This design was run with a modified .lib file in place of the original IHP SG13G2 PDK's. Gate delays, capacitances and power were changed (see the excerpt below), so these are not the results of the original IHP SG13G2. The PDK's .lef, .gds and wire RC files are unchanged.

[src/rtl/etapa_memoria_if.sv]
// Handshake and data bundle between the ALU stage, the memory-access stage
// and the register-file write stage.
//   master : upstream/downstream side (drives request, observes response)
//   slave  : the memory-access stage (observes request, drives response)
//   Direccion/DatoEscritura/MemRead/MemWrite/Valido_in : request
//   Listo                                               : stage can accept
//   Resultado/Valido_out/Error/EsCarga                  : write-back response
interface etapa_memoria_if #(
    parameter int ANCHO = 32
);
    logic [ANCHO-1:0] Direccion;
    logic [ANCHO-1:0] DatoEscritura;
    logic             MemRead;
    logic             MemWrite;
    logic             Valido_in;
    logic             Listo;
    logic [ANCHO-1:0] Resultado;
    logic             Valido_out;
    logic             Error;
    logic             EsCarga;

    modport master (
        output Direccion, DatoEscritura, MemRead, MemWrite, Valido_in,
        input  Listo, Resultado, Valido_out, Error, EsCarga
    );

    modport slave (
        input  Direccion, DatoEscritura, MemRead, MemWrite, Valido_in,
        output Listo, Resultado, Valido_out, Error, EsCarga
    );
endinterface

[src/rtl/etapa_memoria.sv]
// Memory-access stage behind the ALU. Each accepted request is either a word
// load, a word store into a PROFUNDIDAD x ANCHO data RAM, or a pass-through of
// the ALU result. The write-back value returns two cycles after acceptance
// with a one-cycle Valido_out pulse.
//   clk   : system clock, rising edge
//   rst_n : asynchronous active-low reset
//   bus   : etapa_memoria_if slave (request in, write-back response out)
//
// state     | meaning
// ----------+-------------------------------------------------------------
// LIBRE     | idle, Listo=1, captures a request on Valido_in
// ACCESO    | decodes captured request; RAM write / read on exiting edge
// RESPUESTA | Valido_out=1 for one cycle, then back to LIBRE
module etapa_memoria #(
    parameter int PROFUNDIDAD = 64,
    parameter int ANCHO       = 32
) (
    input logic           clk,
    input logic           rst_n,
    etapa_memoria_if.slave bus
);

    localparam int IDX_W = $clog2(PROFUNDIDAD);

    localparam logic [1:0] LIBRE     = 2'd0;
    localparam logic [1:0] ACCESO    = 2'd1;
    localparam logic [1:0] RESPUESTA = 2'd2;

    logic [1:0]       estado_q, estado_d;
    logic [ANCHO-1:0] dir_q, dir_d;
    logic [ANCHO-1:0] dato_q, dato_d;
    logic             mem_read_q, mem_read_d;
    logic             mem_write_q, mem_write_d;
    logic [ANCHO-1:0] resultado_q, resultado_d;
    logic             error_q, error_d;
    logic             es_carga_q, es_carga_d;

    logic [ANCHO-1:0] mem [PROFUNDIDAD];

    logic [IDX_W-1:0] indice;
    logic             falla;
    logic             escribir;

    assign indice = dir_q[IDX_W+1:2];
    // Range check is on the full address so upper bits cannot alias into RAM.
    assign falla  = (dir_q[1:0] != 2'b00) ||
                    (dir_q >= ANCHO'(4 * PROFUNDIDAD)) ||
                    (mem_read_q && mem_write_q);

    always_comb begin
        estado_d    = estado_q;
        dir_d       = dir_q;
        dato_d      = dato_q;
        mem_read_d  = mem_read_q;
        mem_write_d = mem_write_q;
        resultado_d = resultado_q;
        error_d     = error_q;
        es_carga_d  = es_carga_q;
        escribir    = 1'b0;

        case (estado_q)
            LIBRE: begin
                if (bus.Valido_in) begin
                    dir_d       = bus.Direccion;
                    dato_d      = bus.DatoEscritura;
                    mem_read_d  = bus.MemRead;
                    mem_write_d = bus.MemWrite;
                    estado_d    = ACCESO;
                end
            end
            ACCESO: begin
                estado_d = RESPUESTA;
                if (!mem_read_q && !mem_write_q) begin
                    resultado_d = dir_q;
                    error_d     = 1'b0;
                    es_carga_d  = 1'b0;
                end else if (falla) begin
                    resultado_d = '0;
                    error_d     = 1'b1;
                    es_carga_d  = mem_read_q;
                end else if (mem_read_q) begin
                    resultado_d = mem[indice];
                    error_d     = 1'b0;
                    es_carga_d  = 1'b1;
                end else begin
                    escribir    = 1'b1;
                    resultado_d = dir_q;
                    error_d     = 1'b0;
                    es_carga_d  = 1'b0;
                end
            end
            RESPUESTA: begin
                estado_d = LIBRE;
            end
            default: begin
                estado_d = LIBRE;
            end
        endcase
    end

    always_ff @(posedge clk or negedge rst_n) begin
        if (!rst_n) begin
            estado_q    <= LIBRE;
            dir_q       <= '0;
            dato_q      <= '0;
            mem_read_q  <= 1'b0;
            mem_write_q <= 1'b0;
            resultado_q <= '0;
            error_q     <= 1'b0;
            es_carga_q  <= 1'b0;
        end else begin
            estado_q    <= estado_d;
            dir_q       <= dir_d;
            dato_q      <= dato_d;
            mem_read_q  <= mem_read_d;
            mem_write_q <= mem_write_d;
            resultado_q <= resultado_d;
            error_q     <= error_d;
            es_carga_q  <= es_carga_d;
        end
    end

    // RAM has no reset; an asserted rst_n forces LIBRE, which blocks the write.
    always_ff @(posedge clk) begin
        if (escribir) begin
            mem[indice] <= dato_q;
        end
    end

    // Decoded straight from state so reset clears Valido_out asynchronously.
    assign bus.Listo      = (estado_q == LIBRE);
    assign bus.Valido_out = (estado_q == RESPUESTA);
    assign bus.Resultado  = resultado_q;
    assign bus.Error      = error_q;
    assign bus.EsCarga    = es_carga_q;

endmodule

[src/flat_wrapper.sv]
// flat-port wrapper written by rule: the top's interface ports become plain ports
module etapa_memoria_flat 
#(
    parameter int PROFUNDIDAD = 64,
    parameter int ANCHO       = 32
)
  (clk, rst_n, bus_Direccion, bus_DatoEscritura, bus_MemRead, bus_MemWrite, bus_Valido_in, bus_Listo, bus_Resultado, bus_Valido_out, bus_Error, bus_EsCarga);
  etapa_memoria_if #(.ANCHO(ANCHO)) bus_i ();
  input logic clk;
  input logic rst_n;
  input wire logic [$bits(bus_i.Direccion)-1:0] bus_Direccion;
  input wire logic [$bits(bus_i.DatoEscritura)-1:0] bus_DatoEscritura;
  input wire logic [$bits(bus_i.MemRead)-1:0] bus_MemRead;
  input wire logic [$bits(bus_i.MemWrite)-1:0] bus_MemWrite;
  input wire logic [$bits(bus_i.Valido_in)-1:0] bus_Valido_in;
  output wire logic [$bits(bus_i.Listo)-1:0] bus_Listo;
  output wire logic [$bits(bus_i.Resultado)-1:0] bus_Resultado;
  output wire logic [$bits(bus_i.Valido_out)-1:0] bus_Valido_out;
  output wire logic [$bits(bus_i.Error)-1:0] bus_Error;
  output wire logic [$bits(bus_i.EsCarga)-1:0] bus_EsCarga;
  assign bus_i.Direccion = bus_Direccion;
  assign bus_i.DatoEscritura = bus_DatoEscritura;
  assign bus_i.MemRead = bus_MemRead;
  assign bus_i.MemWrite = bus_MemWrite;
  assign bus_i.Valido_in = bus_Valido_in;
  assign bus_Listo = bus_i.Listo;
  assign bus_Resultado = bus_i.Resultado;
  assign bus_Valido_out = bus_i.Valido_out;
  assign bus_Error = bus_i.Error;
  assign bus_EsCarga = bus_i.EsCarga;
  etapa_memoria #(.PROFUNDIDAD(PROFUNDIDAD), .ANCHO(ANCHO)) u_core (.clk(clk), .rst_n(rst_n), .bus(bus_i));
endmodule
[config.mk]
export PLATFORM = ihp-sg13g2
export DESIGN_NAME = etapa_memoria_flat
export DESIGN_NICKNAME = d
export VERILOG_FILES = /design/src/rtl/etapa_memoria_if.sv /design/src/rtl/etapa_memoria.sv /design/src/flat_wrapper.sv
export SDC_FILE = /design/constraint.sdc
export NUM_CORES = 2
export LEC_CHECK = 0
export BUFFER_PORTS_ARGS = -buffer_cell sg13g2_buf_2
export CAP_MARGIN = 20
export CORE_ASPECT_RATIO = 0.8
export CORE_UTILIZATION = 32
export CTS_BUF_LIST = sg13g2_buf_4
export CTS_CLUSTER_DIAMETER = 30
export DETAILED_ROUTE_END_ITERATION = 6
export LIB_FILES = /design/modified/sg13g2_stdcell_typ_1p20V_25C.lib
export SLEW_MARGIN = 20
export SYNTH_ARGS = -nofsm -noshare
export SYNTH_HDL_FRONTEND = slang
export SYNTH_SLANG_ARGS = --single-unit
[constraint.sdc]
create_clock -name clk -period 4.93 [get_ports clk]
set_clock_uncertainty 0.2 [all_clocks]
set_input_delay 0.7395 -clock clk [delete_from_list [all_inputs] [get_ports clk]]
set_output_delay 0.7395 -clock clk [all_outputs]
set_load 0.03 [all_outputs]
[ihp-sg13g2_excerpts/config.mk]
# Some lines of ihp-sg13g2/config.mk
# The design's config.mk overrides what is set with ?=.
export DONT_USE_CELLS += \
sg13g2_lgcp_1 \
sg13g2_sighold \
sg13g2_slgcp_1 \
sg13g2_dfrbp_2
export IO_PLACER_V ?= Metal2
export IO_PLACER_H ?= Metal3
export CORE_MARGIN ?= 17.5
export PLACE_DENSITY ?= 0.65
export MIN_ROUTING_LAYER    ?= Metal2
export MAX_ROUTING_LAYER    ?= Metal5
[ihp-sg13g2_excerpts/tech.lef]
# Some lines of ihp-sg13g2/lef/sg13g2_tech.lef
LAYER Metal2
  TYPE ROUTING ;
  DIRECTION VERTICAL ;
  PITCH 0.48 ;
  WIDTH 0.20 ;
END Metal2
LAYER Metal3
  TYPE ROUTING ;
  DIRECTION HORIZONTAL ;
  PITCH 0.42 ;
  WIDTH 0.20 ;
END Metal3
LAYER Metal4
  TYPE ROUTING ;
  DIRECTION VERTICAL ;
  PITCH 0.48 ;
  WIDTH 0.20 ;
END Metal4
LAYER Metal5
  TYPE ROUTING ;
  DIRECTION HORIZONTAL ;
  PITCH 0.42 ;
  WIDTH 0.20 ;
END Metal5
# Some lines of ihp-sg13g2/lef/sg13g2_stdcell.lef
SITE CoreSite
  CLASS CORE ;
  SIZE 0.48 BY 3.78 ;
END CoreSite
[ihp-sg13g2_excerpts/setRC.tcl]
# Some lines of ihp-sg13g2/setRC.tcl
# kohm/um and pF/um, for estimates until the routed wires are extracted.
set_layer_rc -layer Metal2 -resistance 2.53519E-03 -capacitance 1.69121E-04
set_layer_rc -layer Metal3 -resistance 1.54329E-03 -capacitance 1.82832E-04
set_layer_rc -layer Metal4 -resistance 6.31424E-04 -capacitance 1.66454E-04
set_layer_rc -layer Metal5 -resistance 6.84051E-04 -capacitance 8.57431E-05
set_wire_rc -signal -resistance 2.07259E-03 -capacitance 1.73072E-04
set_wire_rc -clock -resistance 2.48603E-03 -capacitance 1.44812E-04
[ihp-sg13g2_excerpts/modified/cells.lib]
/* modified .lib (not the original values) */
/* An excerpt, not the whole library; the values are the modified ones that the flow read. It holds,
   for a selection of cell families, the type with the most instances after synthesis. It also
   covers part of the worst setup path after layout. Delay tables are given for some arcs of that
   path, cut to the rows and columns near its slews and loads. Of an arc's conditions, only those
   that set its delay on the path are kept. The other tables are samples, cut to their first index
   points. Other cells, attributes and tables are omitted. */
/* /design/modified/sg13g2_stdcell_typ_1p20V_25C.lib (modified) */
library (sg13g2_stdcell_typ_1p20V_25C) {
  delay_model : table_lookup;
  capacitive_load_unit (1,pf);
  leakage_power_unit : "1pW";
  time_unit : "1ns";
  voltage_unit : "1V";
  input_threshold_pct_fall : 50;
  input_threshold_pct_rise : 50;
  nom_voltage : 1.2;
  output_threshold_pct_fall : 50;
  output_threshold_pct_rise : 50;
  slew_lower_threshold_pct_fall : 20;
  slew_lower_threshold_pct_rise : 20;
  slew_upper_threshold_pct_fall : 80;
  slew_upper_threshold_pct_rise : 80;
  power_lut_template (POWER_7x7ds1) {
    variable_1 : input_transition_time;
    variable_2 : total_output_net_capacitance;
  }
  lu_table_template (TIMING_DELAY_7x7ds1) {
    variable_1 : input_net_transition;
    variable_2 : total_output_net_capacitance;
  }
  power_lut_template (passive_POWER_7x1ds1) {
    variable_1 : input_transition_time;
  }
  cell (sg13g2_a22oi_1) {
    area : 10.8486;
    cell_leakage_power : 120.813;
    pin (Y) {
      direction : "output";
      function : "!((A1*A2)+(B1*B2))";
      max_capacitance : 0.3;
      timing () {
        related_pin : "A2";
        timing_sense : negative_unate;
        timing_type : combinational;
        when : "(A1 * B1)";
        cell_rise (TIMING_DELAY_7x7ds1) {
          index_1 ("0.174, 0.3294, 0.6408");
          index_2 ("0.001, 0.0234, 0.039");
          values ( \
            "0.20616, 0.475556, 0.645152", \
            "0.25351, 0.569095, 0.748864", \
            "0.310858, 0.718035, 0.926718" \
          );
        }
      }
      internal_power () {
        related_pin : "B2";
        rise_power (POWER_7x7ds1) {
          index_1 ("0.0186, 0.0966, 0.174");
          index_2 ("0.001, 0.0234");
          values ( \
            "0.00304233, 0.00332961", \
            "0.002731, 0.00306377", \
            "0.00279261, 0.00304095" \
          );
        }
      }
    }
    pin (A1) {
      direction : "input";
      capacitance : 0.0026691;
      rise_capacitance : 0.00264929;
      fall_capacitance : 0.00268892;
    }
    pin (A2) {
      direction : "input";
      capacitance : 0.00266229;
      rise_capacitance : 0.00270647;
      fall_capacitance : 0.00261812;
    }
    pin (B1) {
      direction : "input";
      capacitance : 0.00261257;
      rise_capacitance : 0.00273054;
      fall_capacitance : 0.0024946;
    }
    pin (B2) {
      direction : "input";
      capacitance : 0.00259324;
      rise_capacitance : 0.00264776;
      fall_capacitance : 0.00253872;
    }
  }
  cell (sg13g2_and2_1) {
    area : 9.072;
    cell_leakage_power : 74.3094;
    pin (X) {
      direction : "output";
      function : "(A*B)";
      max_capacitance : 0.3;
      timing () {
        related_pin : "B";
        timing_sense : positive_unate;
        timing_type : combinational;
        cell_fall (TIMING_DELAY_7x7ds1) {
          index_1 ("0.174, 0.3294");
          index_2 ("0.0234, 0.039");
          values ( \
            "0.316555, 0.378713", \
            "0.381373, 0.443524" \
          );
        }
      }
    }
    pin (A) {
      direction : "input";
      capacitance : 0.00254256;
      rise_capacitance : 0.00254437;
      fall_capacitance : 0.00254074;
    }
    pin (B) {
      direction : "input";
      capacitance : 0.00253612;
      rise_capacitance : 0.0025895;
      fall_capacitance : 0.00248274;
    }
  }
  cell (sg13g2_buf_1) {
    area : 7.2576;
    pin (X) {
      direction : "output";
      function : "A";
      max_capacitance : 0.3;
      timing () {
        related_pin : "A";
        timing_sense : positive_unate;
        timing_type : combinational;
        cell_rise (TIMING_DELAY_7x7ds1) {
          index_1 ("0.174, 0.3294, 0.6408, 1.263");
          index_2 ("0.001, 0.0234, 0.039, 0.0648, 0.108");
          values ( \
            "0.135962, 0.22372, 0.280789, 0.375025, 0.532452", \
            "0.174109, 0.265542, 0.322504, 0.416314, 0.573556", \
            "0.225393, 0.3262, 0.382673, 0.476364, 0.633022", \
            "0.294437, 0.412875, 0.469246, 0.562189, 0.719059" \
          );
        }
      }
    }
    pin (A) {
      direction : "input";
      capacitance : 0.00210495;
      rise_capacitance : 0.00213224;
      fall_capacitance : 0.00207767;
    }
  }
  cell (sg13g2_buf_4) {
    area : 14.5152;
    cell_leakage_power : 172.051;
    pin (X) {
      direction : "output";
      function : "A";
      max_capacitance : 1.2;
    }
    pin (A) {
      direction : "input";
      capacitance : 0.003443;
      rise_capacitance : 0.00358906;
      fall_capacitance : 0.00329695;
    }
  }
  cell (sg13g2_dfrbpq_1) {
    area : 48.9888;
    cell_leakage_power : 398.202;
    pin (Q) {
      direction : "output";
      function : "IQ";
      max_capacitance : 0.3;
      timing () {
        related_pin : "CLK";
        timing_sense : non_unate;
        timing_type : rising_edge;
        cell_rise (TIMING_DELAY_7x7ds1) {
          index_1 ("0.0186, 0.0966, 0.174");
          index_2 ("0.039, 0.0648, 0.108");
          values ( \
            "0.317846, 0.40409, 0.547541", \
            "0.363761, 0.449575, 0.59312", \
            "0.394405, 0.480206, 0.623707" \
          );
        }
      }
    }
    pin (CLK) {
      direction : "input";
      capacitance : 0.00252041;
      rise_capacitance : 0.00270211;
      fall_capacitance : 0.00230842;
      internal_power () {
        rise_power (passive_POWER_7x1ds1) {
          index_1 ("0.0186, 0.0966");
          values ( \
            "0.00872697, 0.0084218" \
          );
        }
      }
    }
    pin (D) {
      direction : "input";
      capacitance : 0.00129185;
      rise_capacitance : 0.00128267;
      fall_capacitance : 0.00130105;
    }
    pin (RESET_B) {
      direction : "input";
      capacitance : 0.00462886;
      rise_capacitance : 0.0046379;
      fall_capacitance : 0.00462133;
    }
    ff (IQ,IQN) {
      clear : "RESET_B'";
      clocked_on : "CLK";
      next_state : "D";
    }
  }
  cell (sg13g2_inv_1) {
    area : 5.4432;
    cell_leakage_power : 55.4428;
    pin (Y) {
      direction : "output";
      function : "!(A)";
      max_capacitance : 0.3;
      timing () {
        related_pin : "A";
        timing_sense : negative_unate;
        timing_type : combinational;
        cell_rise (TIMING_DELAY_7x7ds1) {
          index_1 ("0.0186, 0.0966");
          index_2 ("0.001, 0.0234");
          values ( \
            "0.0283793, 0.117158", \
            "0.0549701, 0.175783" \
          );
        }
      }
    }
    pin (A) {
      direction : "input";
      capacitance : 0.00266673;
      rise_capacitance : 0.00271486;
      fall_capacitance : 0.00261861;
    }
  }
  cell (sg13g2_mux2_1) {
    area : 18.144;
    cell_leakage_power : 120.706;
    pin (X) {
      direction : "output";
      function : "(!S*A0)+(S*A1)";
      max_capacitance : 0.3;
      timing () {
        related_pin : "A0";
        timing_sense : positive_unate;
        timing_type : combinational;
        cell_rise (TIMING_DELAY_7x7ds1) {
          index_1 ("0.0186, 0.0966, 0.174");
          index_2 ("0.001, 0.0234");
          values ( \
            "0.136862, 0.2592", \
            "0.198384, 0.321299", \
            "0.240249, 0.364711" \
          );
        }
      }
      internal_power () {
        related_pin : "S";
        rise_power (POWER_7x7ds1) {
          index_1 ("0.0186, 0.0966");
          index_2 ("0.001, 0.0234, 0.039");
          values ( \
            "0.00653527, 0.00680931, 0.00682911", \
            "0.00646951, 0.00672965, 0.00677169" \
          );
        }
      }
    }
    pin (A0) {
      direction : "input";
      capacitance : 0.00233566;
      rise_capacitance : 0.00237133;
      fall_capacitance : 0.00229999;
    }
    pin (A1) {
      direction : "input";
      capacitance : 0.00242307;
      rise_capacitance : 0.0024586;
      fall_capacitance : 0.00238755;
    }
    pin (S) {
      direction : "input";
      capacitance : 0.00424226;
      rise_capacitance : 0.00428114;
      fall_capacitance : 0.00420339;
    }
  }
  cell (sg13g2_nand2_1) {
    area : 7.2576;
    cell_leakage_power : 60.9342;
    pin (Y) {
      direction : "output";
      function : "!(A*B)";
      max_capacitance : 0.3;
    }
    pin (A) {
      direction : "input";
      capacitance : 0.00366513;
      rise_capacitance : 0.0037181;
      fall_capacitance : 0.00361216;
    }
    pin (B) {
      direction : "input";
      capacitance : 0.00378221;
      rise_capacitance : 0.00393196;
      fall_capacitance : 0.00363245;
    }
  }
  cell (sg13g2_nand4_1) {
    area : 10.8864;
    pin (Y) {
      direction : "output";
      function : "!(A*B*C*D)";
      max_capacitance : 0.3;
      timing () {
        related_pin : "C";
        timing_sense : negative_unate;
        timing_type : combinational;
        cell_fall (TIMING_DELAY_7x7ds1) {
          index_1 ("0.0966, 0.174");
          index_2 ("0.001, 0.0234");
          values ( \
            "0.135244, 0.370362", \
            "0.158364, 0.403989" \
          );
        }
      }
    }
    pin (A) {
      direction : "input";
      capacitance : 0.00364621;
      rise_capacitance : 0.00368614;
      fall_capacitance : 0.00360627;
    }
    pin (B) {
      direction : "input";
      capacitance : 0.00382313;
      rise_capacitance : 0.00394586;
      fall_capacitance : 0.00370039;
    }
    pin (C) {
      direction : "input";
      capacitance : 0.00384692;
      rise_capacitance : 0.00398579;
      fall_capacitance : 0.00370804;
    }
    pin (D) {
      direction : "input";
      capacitance : 0.00380916;
      rise_capacitance : 0.00396401;
      fall_capacitance : 0.00365432;
    }
  }
  cell (sg13g2_nor2_1) {
    area : 7.2576;
    cell_leakage_power : 65.5096;
    pin (Y) {
      direction : "output";
      function : "!(A+B)";
      max_capacitance : 0.3;
    }
    pin (A) {
      direction : "input";
      capacitance : 0.00316231;
      rise_capacitance : 0.00313267;
      fall_capacitance : 0.00319195;
    }
    pin (B) {
      direction : "input";
      capacitance : 0.00303582;
      rise_capacitance : 0.00311248;
      fall_capacitance : 0.00295915;
    }
  }
  cell (sg13g2_nor4_1) {
    area : 10.8864;
    pin (Y) {
      direction : "output";
      function : "!(A+B+C+D)";
      max_capacitance : 0.3;
      timing () {
        related_pin : "A";
        timing_sense : negative_unate;
        timing_type : combinational;
        cell_rise (TIMING_DELAY_7x7ds1) {
          index_1 ("0.0966, 0.174, 0.3294");
          index_2 ("0.0234, 0.039, 0.0648");
          values ( \
            "0.576229, 0.835432, 1.2633", \
            "0.603455, 0.863171, 1.29121", \
            "0.651643, 0.912187, 1.34062" \
          );
        }
      }
    }
    pin (A) {
      direction : "input";
      capacitance : 0.00310622;
      rise_capacitance : 0.0030705;
      fall_capacitance : 0.00314193;
    }
    pin (B) {
      direction : "input";
      capacitance : 0.00312312;
      rise_capacitance : 0.00311362;
      fall_capacitance : 0.0031326;
    }
    pin (C) {
      direction : "input";
      capacitance : 0.00309122;
      rise_capacitance : 0.00310562;
      fall_capacitance : 0.00307682;
    }
    pin (D) {
      direction : "input";
      capacitance : 0.00294589;
      rise_capacitance : 0.00304144;
      fall_capacitance : 0.00285036;
    }
  }
  cell (sg13g2_o21ai_1) {
    area : 9.072;
    cell_leakage_power : 75.984;
    pin (Y) {
      direction : "output";
      function : "!((A1+A2)*B1)";
      max_capacitance : 0.3;
      timing () {
        related_pin : "A1";
        timing_sense : negative_unate;
        timing_type : combinational;
        cell_fall (TIMING_DELAY_7x7ds1) {
          index_1 ("0.0186, 0.0966, 0.174");
          index_2 ("0.001, 0.0234, 0.039");
          values ( \
            "0.0519038, 0.15835, 0.230828", \
            "0.0819977, 0.197742, 0.270743", \
            "0.100672, 0.231054, 0.306939" \
          );
        }
      }
    }
    pin (A1) {
      direction : "input";
      capacitance : 0.00404586;
      rise_capacitance : 0.00415702;
      fall_capacitance : 0.0039347;
    }
    pin (A2) {
      direction : "input";
      capacitance : 0.00400872;
      rise_capacitance : 0.00423305;
      fall_capacitance : 0.00378439;
    }
    pin (B1) {
      direction : "input";
      capacitance : 0.00385156;
      rise_capacitance : 0.00395954;
      fall_capacitance : 0.00374357;
    }
  }
  cell (sg13g2_or2_1) {
    area : 9.072;
    cell_leakage_power : 78.1286;
    pin (X) {
      direction : "output";
      function : "(A+B)";
      max_capacitance : 0.3;
      timing () {
        related_pin : "A";
        timing_sense : positive_unate;
        timing_type : combinational;
        cell_rise (TIMING_DELAY_7x7ds1) {
          index_1 ("0.0186, 0.0966, 0.174");
          index_2 ("0.001, 0.0234, 0.039");
          values ( \
            "0.0648217, 0.140692, 0.19064", \
            "0.10756, 0.184032, 0.234041", \
            "0.135122, 0.212594, 0.262555" \
          );
        }
      }
    }
    pin (A) {
      direction : "input";
      capacitance : 0.00283906;
      rise_capacitance : 0.00282819;
      fall_capacitance : 0.00284992;
    }
    pin (B) {
      direction : "input";
      capacitance : 0.00264169;
      rise_capacitance : 0.0027013;
      fall_capacitance : 0.00258206;
    }
  }
  cell (sg13g2_tiehi) {
    area : 7.2576;
    cell_leakage_power : 43.5496;
    pin (L_HI) {
      direction : "output";
      function : "1";
    }
  }
}
(results with the modified .lib)
# After elaboration in Yosys (flattened, before gate mapping)
# Memory sizes are Yosys's and may differ from the RTL's.
# Cells that the tools add are included.
[word_totals]
in_bits = 69
wordCells = 38
n_memories = 1
output_inout_bits = 36
mem_bits_rw = 2048
register_bits = 102
[mem_list]
columns = ["memory", "depth", "width", "read_ports", "rd_clocked_by_memory_dff", "write_ports", "line", "rtl"]
rows = [
  ["u_core.mem", 64, 32, 1, 0, 1, "etapa_memoria.sv:38", "logic [ANCHO-1:0] mem [PROFUNDIDAD];"],
]
[classes]
mux = 16
magnitude_cmp = 1
n_reduce_logical = 9
eq_ne = 3
[op_table]
columns = ["operator", "n"]
rows = [
  ["32-bit 2-to-1 mux", 3],
  ["32-bit by 9-bit >= comparator with 1-bit output, second input constant", 1],
  ["1-bit 2-to-1 mux", 11],
  ["2-bit one-hot mux with 2 select lines", 1],
  ["2-bit by 1-bit equality test with 1-bit output, second input constant", 1],
  ["2-bit equality test, second input constant", 1],
  ["1-bit logical AND", 2],
  ["1-bit zero test", 2],
  ["2-bit zero test", 1],
  ["1-bit logical OR", 2],
  ["2-bit 2-to-1 mux", 1],
  ["2-bit inequality test, second input constant", 1],
  ["2-bit AND reduction", 1],
  ["2-bit nonzero test", 1],
]

# Longest topological paths before layout
[depth]
word_depth = 8
ltp_mapped = 13
depth_no_buf = 7

# Worst setup path after synthesis
# Ideal clock, no wire load.
[synth_path]
path_type = "reg-to-reg"
start = "register u_core.dir_q[4]"
end = "register u_core.resultado_q[21], in the netlist u_core.bus.Resultado[21]"
path_buffers = 3
required_ps = 4552
arrival_time_ps = 1951
path_stages_with_launch = 10
synth_period_minus_slack_ps = 2329
path_slack_ps = 2601
cell_sequence = "dfrbpq_1 > buf_16 > buf_16 > buf_16 > mux4_1 > mux2_1 > a221oi_1 > nand3_1 > a221oi_1 > a22oi_1"
[synth_via]
elab_chain_cells = 5
[synth_lines]
columns = ["element", "line", "rtl"]
rows = [
  ["start, declared", "etapa_memoria.sv:30", "logic [ANCHO-1:0] dir_q, dir_d;"],
  ["start signal, assigned", "etapa_memoria.sv:113", "dir_q <= dir_d;"],
  ["32-bit by 9-bit >= comparator with 1-bit output", "etapa_memoria.sv:47", "(dir_q >= ANCHO'(4 * PROFUNDIDAD)) ||"],
  ["1-bit logical OR", "etapa_memoria.sv:46", "assign falla = (dir_q[1:0] != 2'b00) ||"],
  ["1-bit logical OR", "etapa_memoria.sv:47", ""],
  ["32-bit 2-to-1 mux (*)", "etapa_memoria.sv:77", "end else if (falla) begin"],
  ["32-bit 2-to-1 mux (*)", "etapa_memoria.sv:73", "if (!mem_read_q && !mem_write_q) begin"],
  ["end signal, assigned", "etapa_memoria.sv:117", "resultado_q <= resultado_d;"],
  ["end, declared", "etapa_memoria.sv:34", "logic [ANCHO-1:0] resultado_q, resultado_d;"],
]
# Mark *: on every way between the ends. The rest lies on a longest branch, timed or not.
# A chain may end at the register's enable or synchronous reset.

# Worst setup path after layout
[layout_path]
start = "register u_core.dir_q[4]"
end = "register u_core.resultado_q[13], in the netlist u_core.bus.Resultado[13]"
# The elaborated chain is that of the path after synthesis.

# Cells and area after synthesis, for the excerpt's cell types
[synth_cell_usage]
columns = ["lib_cell", "n", "area_um2"]
rows = [
  ["mux2_1", 2546, 46194.6],
  ["dfrbpq_1", 2150, 105325.9],
  ["a22oi_1", 465, 5044.6],
  ["buf_4", 325, 4717.4],
  ["buf_1", 283, 2053.9],
  ["o21ai_1", 276, 2503.9],
  ["nor2_1", 142, 1030.6],
  ["nand2_1", 123, 892.7],
  ["inv_1", 26, 141.5],
  ["and2_1", 25, 226.8],
  ["nor4_1", 20, 217.7],
  ["nand4_1", 15, 163.3],
  ["or2_1", 3, 27.2],
  ["tiehi", 1, 7.3],
  ["other types (24)", 892, 15631.1],
  ["total", 7292, 184178.5],
]

# Slew, load and delay along the final worst setup path
# Loads are pin plus wire capacitance. Wire resistance can move a delay away from a plain table lookup.
[layout_path_start]
path_type = "reg-to-reg"
launch_clock_arrival_ns = 1.0108
[layout_arcs]
columns = ["lib_cell", "pins", "edges", "input_wire_delay_ns", "input_transition_ns", "fanout", "output_load_pF", "cell_delay_ns"]
rows = [
  ["dfrbpq_1", "CLK->Q", "rise->rise", 0.0000, 0.0632, 7, 0.0897, 0.5120],
  ["buf_1", "A->X", "rise->rise", 0.0019, 0.4387, 8, 0.0451, 0.3653],
  ["nor2b_2", "A->Y", "rise->fall", 0.0003, 0.2489, 8, 0.0932, 0.3579],
  ["and2_1", "B->X", "fall->fall", 0.0020, 0.2736, 5, 0.0278, 0.3754],
  ["buf_1", "A->X", "fall->fall", 0.0002, 0.1670, 8, 0.1238, 0.5016],
  ["a22oi_1", "A2->Y", "fall->rise", 0.0050, 0.5032, 1, 0.0119, 0.4632],
  ["a21o_1", "A2->X", "rise->rise", 0.0002, 0.3326, 1, 0.0054, 0.3623],
  ["nand4_1", "C->Y", "rise->fall", 0.0000, 0.1157, 1, 0.0049, 0.1820],
  ["nor4_1", "A->Y", "fall->rise", 0.0000, 0.1824, 1, 0.0317, 0.7433],
  ["buf_1", "A->X", "rise->rise", 0.0016, 0.8145, 1, 0.0149, 0.3103],
  ["o21ai_1", "A1->Y", "rise->fall", 0.0003, 0.1104, 1, 0.0045, 0.1038],
]
[layout_path_end]
arrival_time_ns = 5.2997
required_ns = 5.5568
path_slack_ns = 0.2571

(results with the modified .lib)
==> flow_summary.toml <==
[clock_network]
cts_tree = "done"
cts_setup_buffers = 0
cts_inserted_buffers = 517
clk_latency_ns = 1.02
clock_path_buffers = 4
h-tree-depth = 6
clk_sinks = 2150
cts_root_buffer = "buf_4"
cts_repair_resize_count = 0
clk_transition_reported_paths_ns = 0.06

[logic_synthesis]
post_synth_xor_area_fraction = 0
netlist.top_cell.by_area = "dfrbpq_1"
synthesis.area_per_instance_sq_um = 25.3
synth.yosys.seq_area_share = 0.572
number_of_synthesized_register_bits = 2150
synth.area.mux_share = 0.272
yosysTopAreaCellShare = 0.572
compound_gate_fraction_of_synth_area = 0.0662
ys_types = 38
most_used_flip_flop_cell_after_synthesis = "dfrbpq_1"
synth_comb_area_leader = "multiplexers"
yosysWarningCount = 1
syn_area_sq_um = 184000
gate_count_post_synth = 7292
synth.top_cells.by_area = "dfrbpq_1 (57%), mux2_1 (25%), a22oi_1 (2.7%)"
synth-simple-area-share = 0.0211

[placed_design]
place.detailed.hpwl_um = 384000
place.port_buffers = 104
weighted_congestion_reported_at_the_end_of_routability_driven_placement = 0.497

[routing]
drc = 0
first_iter_violations = 4851
wire_length_on_metal4_um = 19500
drt_first_pass_iters = 5
routed_wirelength_um = 506000
routed-via-count = 69100
ant_nets = 0
avgViaCountPerCell = 6.43
top_layer = "Metal5"
metal2Wirelength_um = 230000
wl_metal3_um = 253000
detail_route.wl_per_cell_um = 47.1

[critical_path]
crit_path_start_kind = "flip-flop"
critPathKind = "flip-flop to flip-flop"
worst_ep_arrival_time_ns = 5.30
critical_path_required_ns = 5.56
endpoint_kind = "flip-flop"
path_max_fanout = 8

[power]
leakage_nw = 17700
power-per-cell-area_nw_per_um2 = 153
ir_worst_vdd_mv = 3.36
power.total_mw = 32.1

[floorplan]
die_width_um = 883
chipHeight_um = 714
tapcell.inserted = 0
number_of_primary_i_o_pins = 105
die-area_sq_um = 630000
design.core.area_sq_um = 574000
initial_utilization = 0.321
core.rowCount = 179

[timing]
setup_viol = 0
slew-limit-headroom = 0.373
finalSetupTns_ns = 0
fmax_mhz = 214
worst-slew-pin-transition_ns = 1.57
unrepaired_setup_endpoints_after_global_routing = "false"
final-hold-violation-count = 0
final_cycle_share = 0.948
fin_crit_ns = 4.67
max_fanout_violation_count = 0
timing.final.max_slew_violations = 0

[cells_and_area]
fillCellCount = 34900
layout.cells.most_common = "mux2_1"
mostFrequentLayoutCells = "mux2_1 (2546), dfrbpq_1 (2150), tiehi (2048)"
areaGrowthSynthToFinish_pct = 13.6
finish.net_count = 10500
final_layout_size_suffix_gt1_frac = 0.113

[hold_path]
holdCritPathClass = "primary input to flip-flop"

[job]
cap_viol_max_count = 0

[run_status]
outcome = "finished, final reports clean"

[global_route]
grt_antenna_before_repair = 7
grt_pass1_wl_um = 692000
globalRouteTotalUtil = 0.0993
first_global_vias = 72200
grt_remaining_overflow = 0
maximum_number_of_pins_on_one_net_before_global_route_repair = 9
==> registers in the layout, indices dropped and copies added (netlist names) <==
signal,count
u_core.mem,2048
u_core.bus.Resultado,32
u_core.dato_q,32
u_core.dir_q,32
u_core.estado_q,2
u_core.bus.Error,1
u_core.bus.EsCarga,1
u_core.mem_read_q,1
u_core.mem_write_q,1
==> critical path, stage by stage, from the launching register on <==
cell and delay, ns:
dfrbpq_1 0.51, buf_1 0.37, nor2b_2 0.36, and2_1 0.38
buf_1 0.50, a22oi_1 0.46, a21o_1 0.36, nand4_1 0.18
nor4_1 0.74, buf_1 0.31, o21ai_1 0.10
==> layout make-up <==
cell class / count / area (sq um) / area share
flip-flops and latches: 2150 / 105000 / 0.503
multi-input cells: 4232 / 66200 / 0.316
tie cells: 2048 / 14900 / 0.0710
repair buffers: 1406 / 12200 / 0.0581
clock buffers: 521 / 7560 / 0.0361
clock inverters: 354 / 3050 / 0.0146
inverters: 29 / 171 / 0.000815
diodes: 3 / 16.3 / 0.0000780
==> synth_stat cells, drive strengths merged, types with 20 or more instances <==
cell	instances
mux2	2546
dfrbpq	2150
buf	880
a22oi	465
o21ai	276
a221oi	203
a21oi	164
nor2	144
nand2	123
mux4	102
nand3	59
inv	29
and2	25
nor2b	22
nor4	22
nand2b	20
==> routing by layer <==
| metal | global-route usage | up-vias |
|---|---|---|
| Metal5 | 0.00161 | - |
| Metal1 | - | 33100 |
| Metal3 | 0.183 | 2113 |
| Metal4 | 0.00398 | 101 |
| Metal2 | 0.209 | 33800 |
==> through the flow <==
stage          worst slack (ns)  cell area [sq um]  utilization  cells  hold WS, ns
2_1_floorplan              2.60             199000            -   9339        0.207
3_3_place_gp              0.334             198000        0.345   9799        0.151
3_5_place_dp              0.376             198000        0.345   9799        0.149
4_1_cts                   0.336             209000        0.365  10700       0.0511
5_1_grt                  0.0306             209000        0.365  10700       0.0111
6_report                  0.257             209000        0.365  10700        0.122
==> cells by family (layout without fill, tap and decap cells) <==
kind of cell           after synthesis  count (layout)
multiplexers                      2648            2648
flip-flops                        2150            2150
AO/OA/AOI/OAI                     1124            1124
buffers and inverters              909            2310
AND/OR/NAND/NOR                    460             460
other                                1            2051
==> where the power goes <==
group,switching (mW),internal (mW)
logic,4.01,1.27
clock network,5.02,2.87
registers,0.254,18.7
==> repair_timing <==
item	4_1_cts	5_1_grt
hold endpoints to repair	65	4
endpoints found under the setup margin	0	0
hold buffers	65	1
==> worst paths after layout <==
check | from | end | slack, ns | cells past startpoint
worst min-delay path | bus_Direccion[11] | u_core.dir_q[11] | 0.12 | 2
worst max-delay path | u_core.dir_q[4] | u_core.bus.Resultado[13] | 0.26 | 10
min in group asynchronous | rst_n | u_core.dato_q[11] | 0.15 | 1
worst max register to register | u_core.dir_q[4] | u_core.bus.Resultado[13] | 0.26 | 10
worst min register to register | u_core.bus.Resultado[11] | u_core.bus.Resultado[11] | 0.17 | 2
max in group asynchronous | rst_n | u_core.bus.Resultado[4] | 3.13 | 4
(Power assumes the default switching activity.)
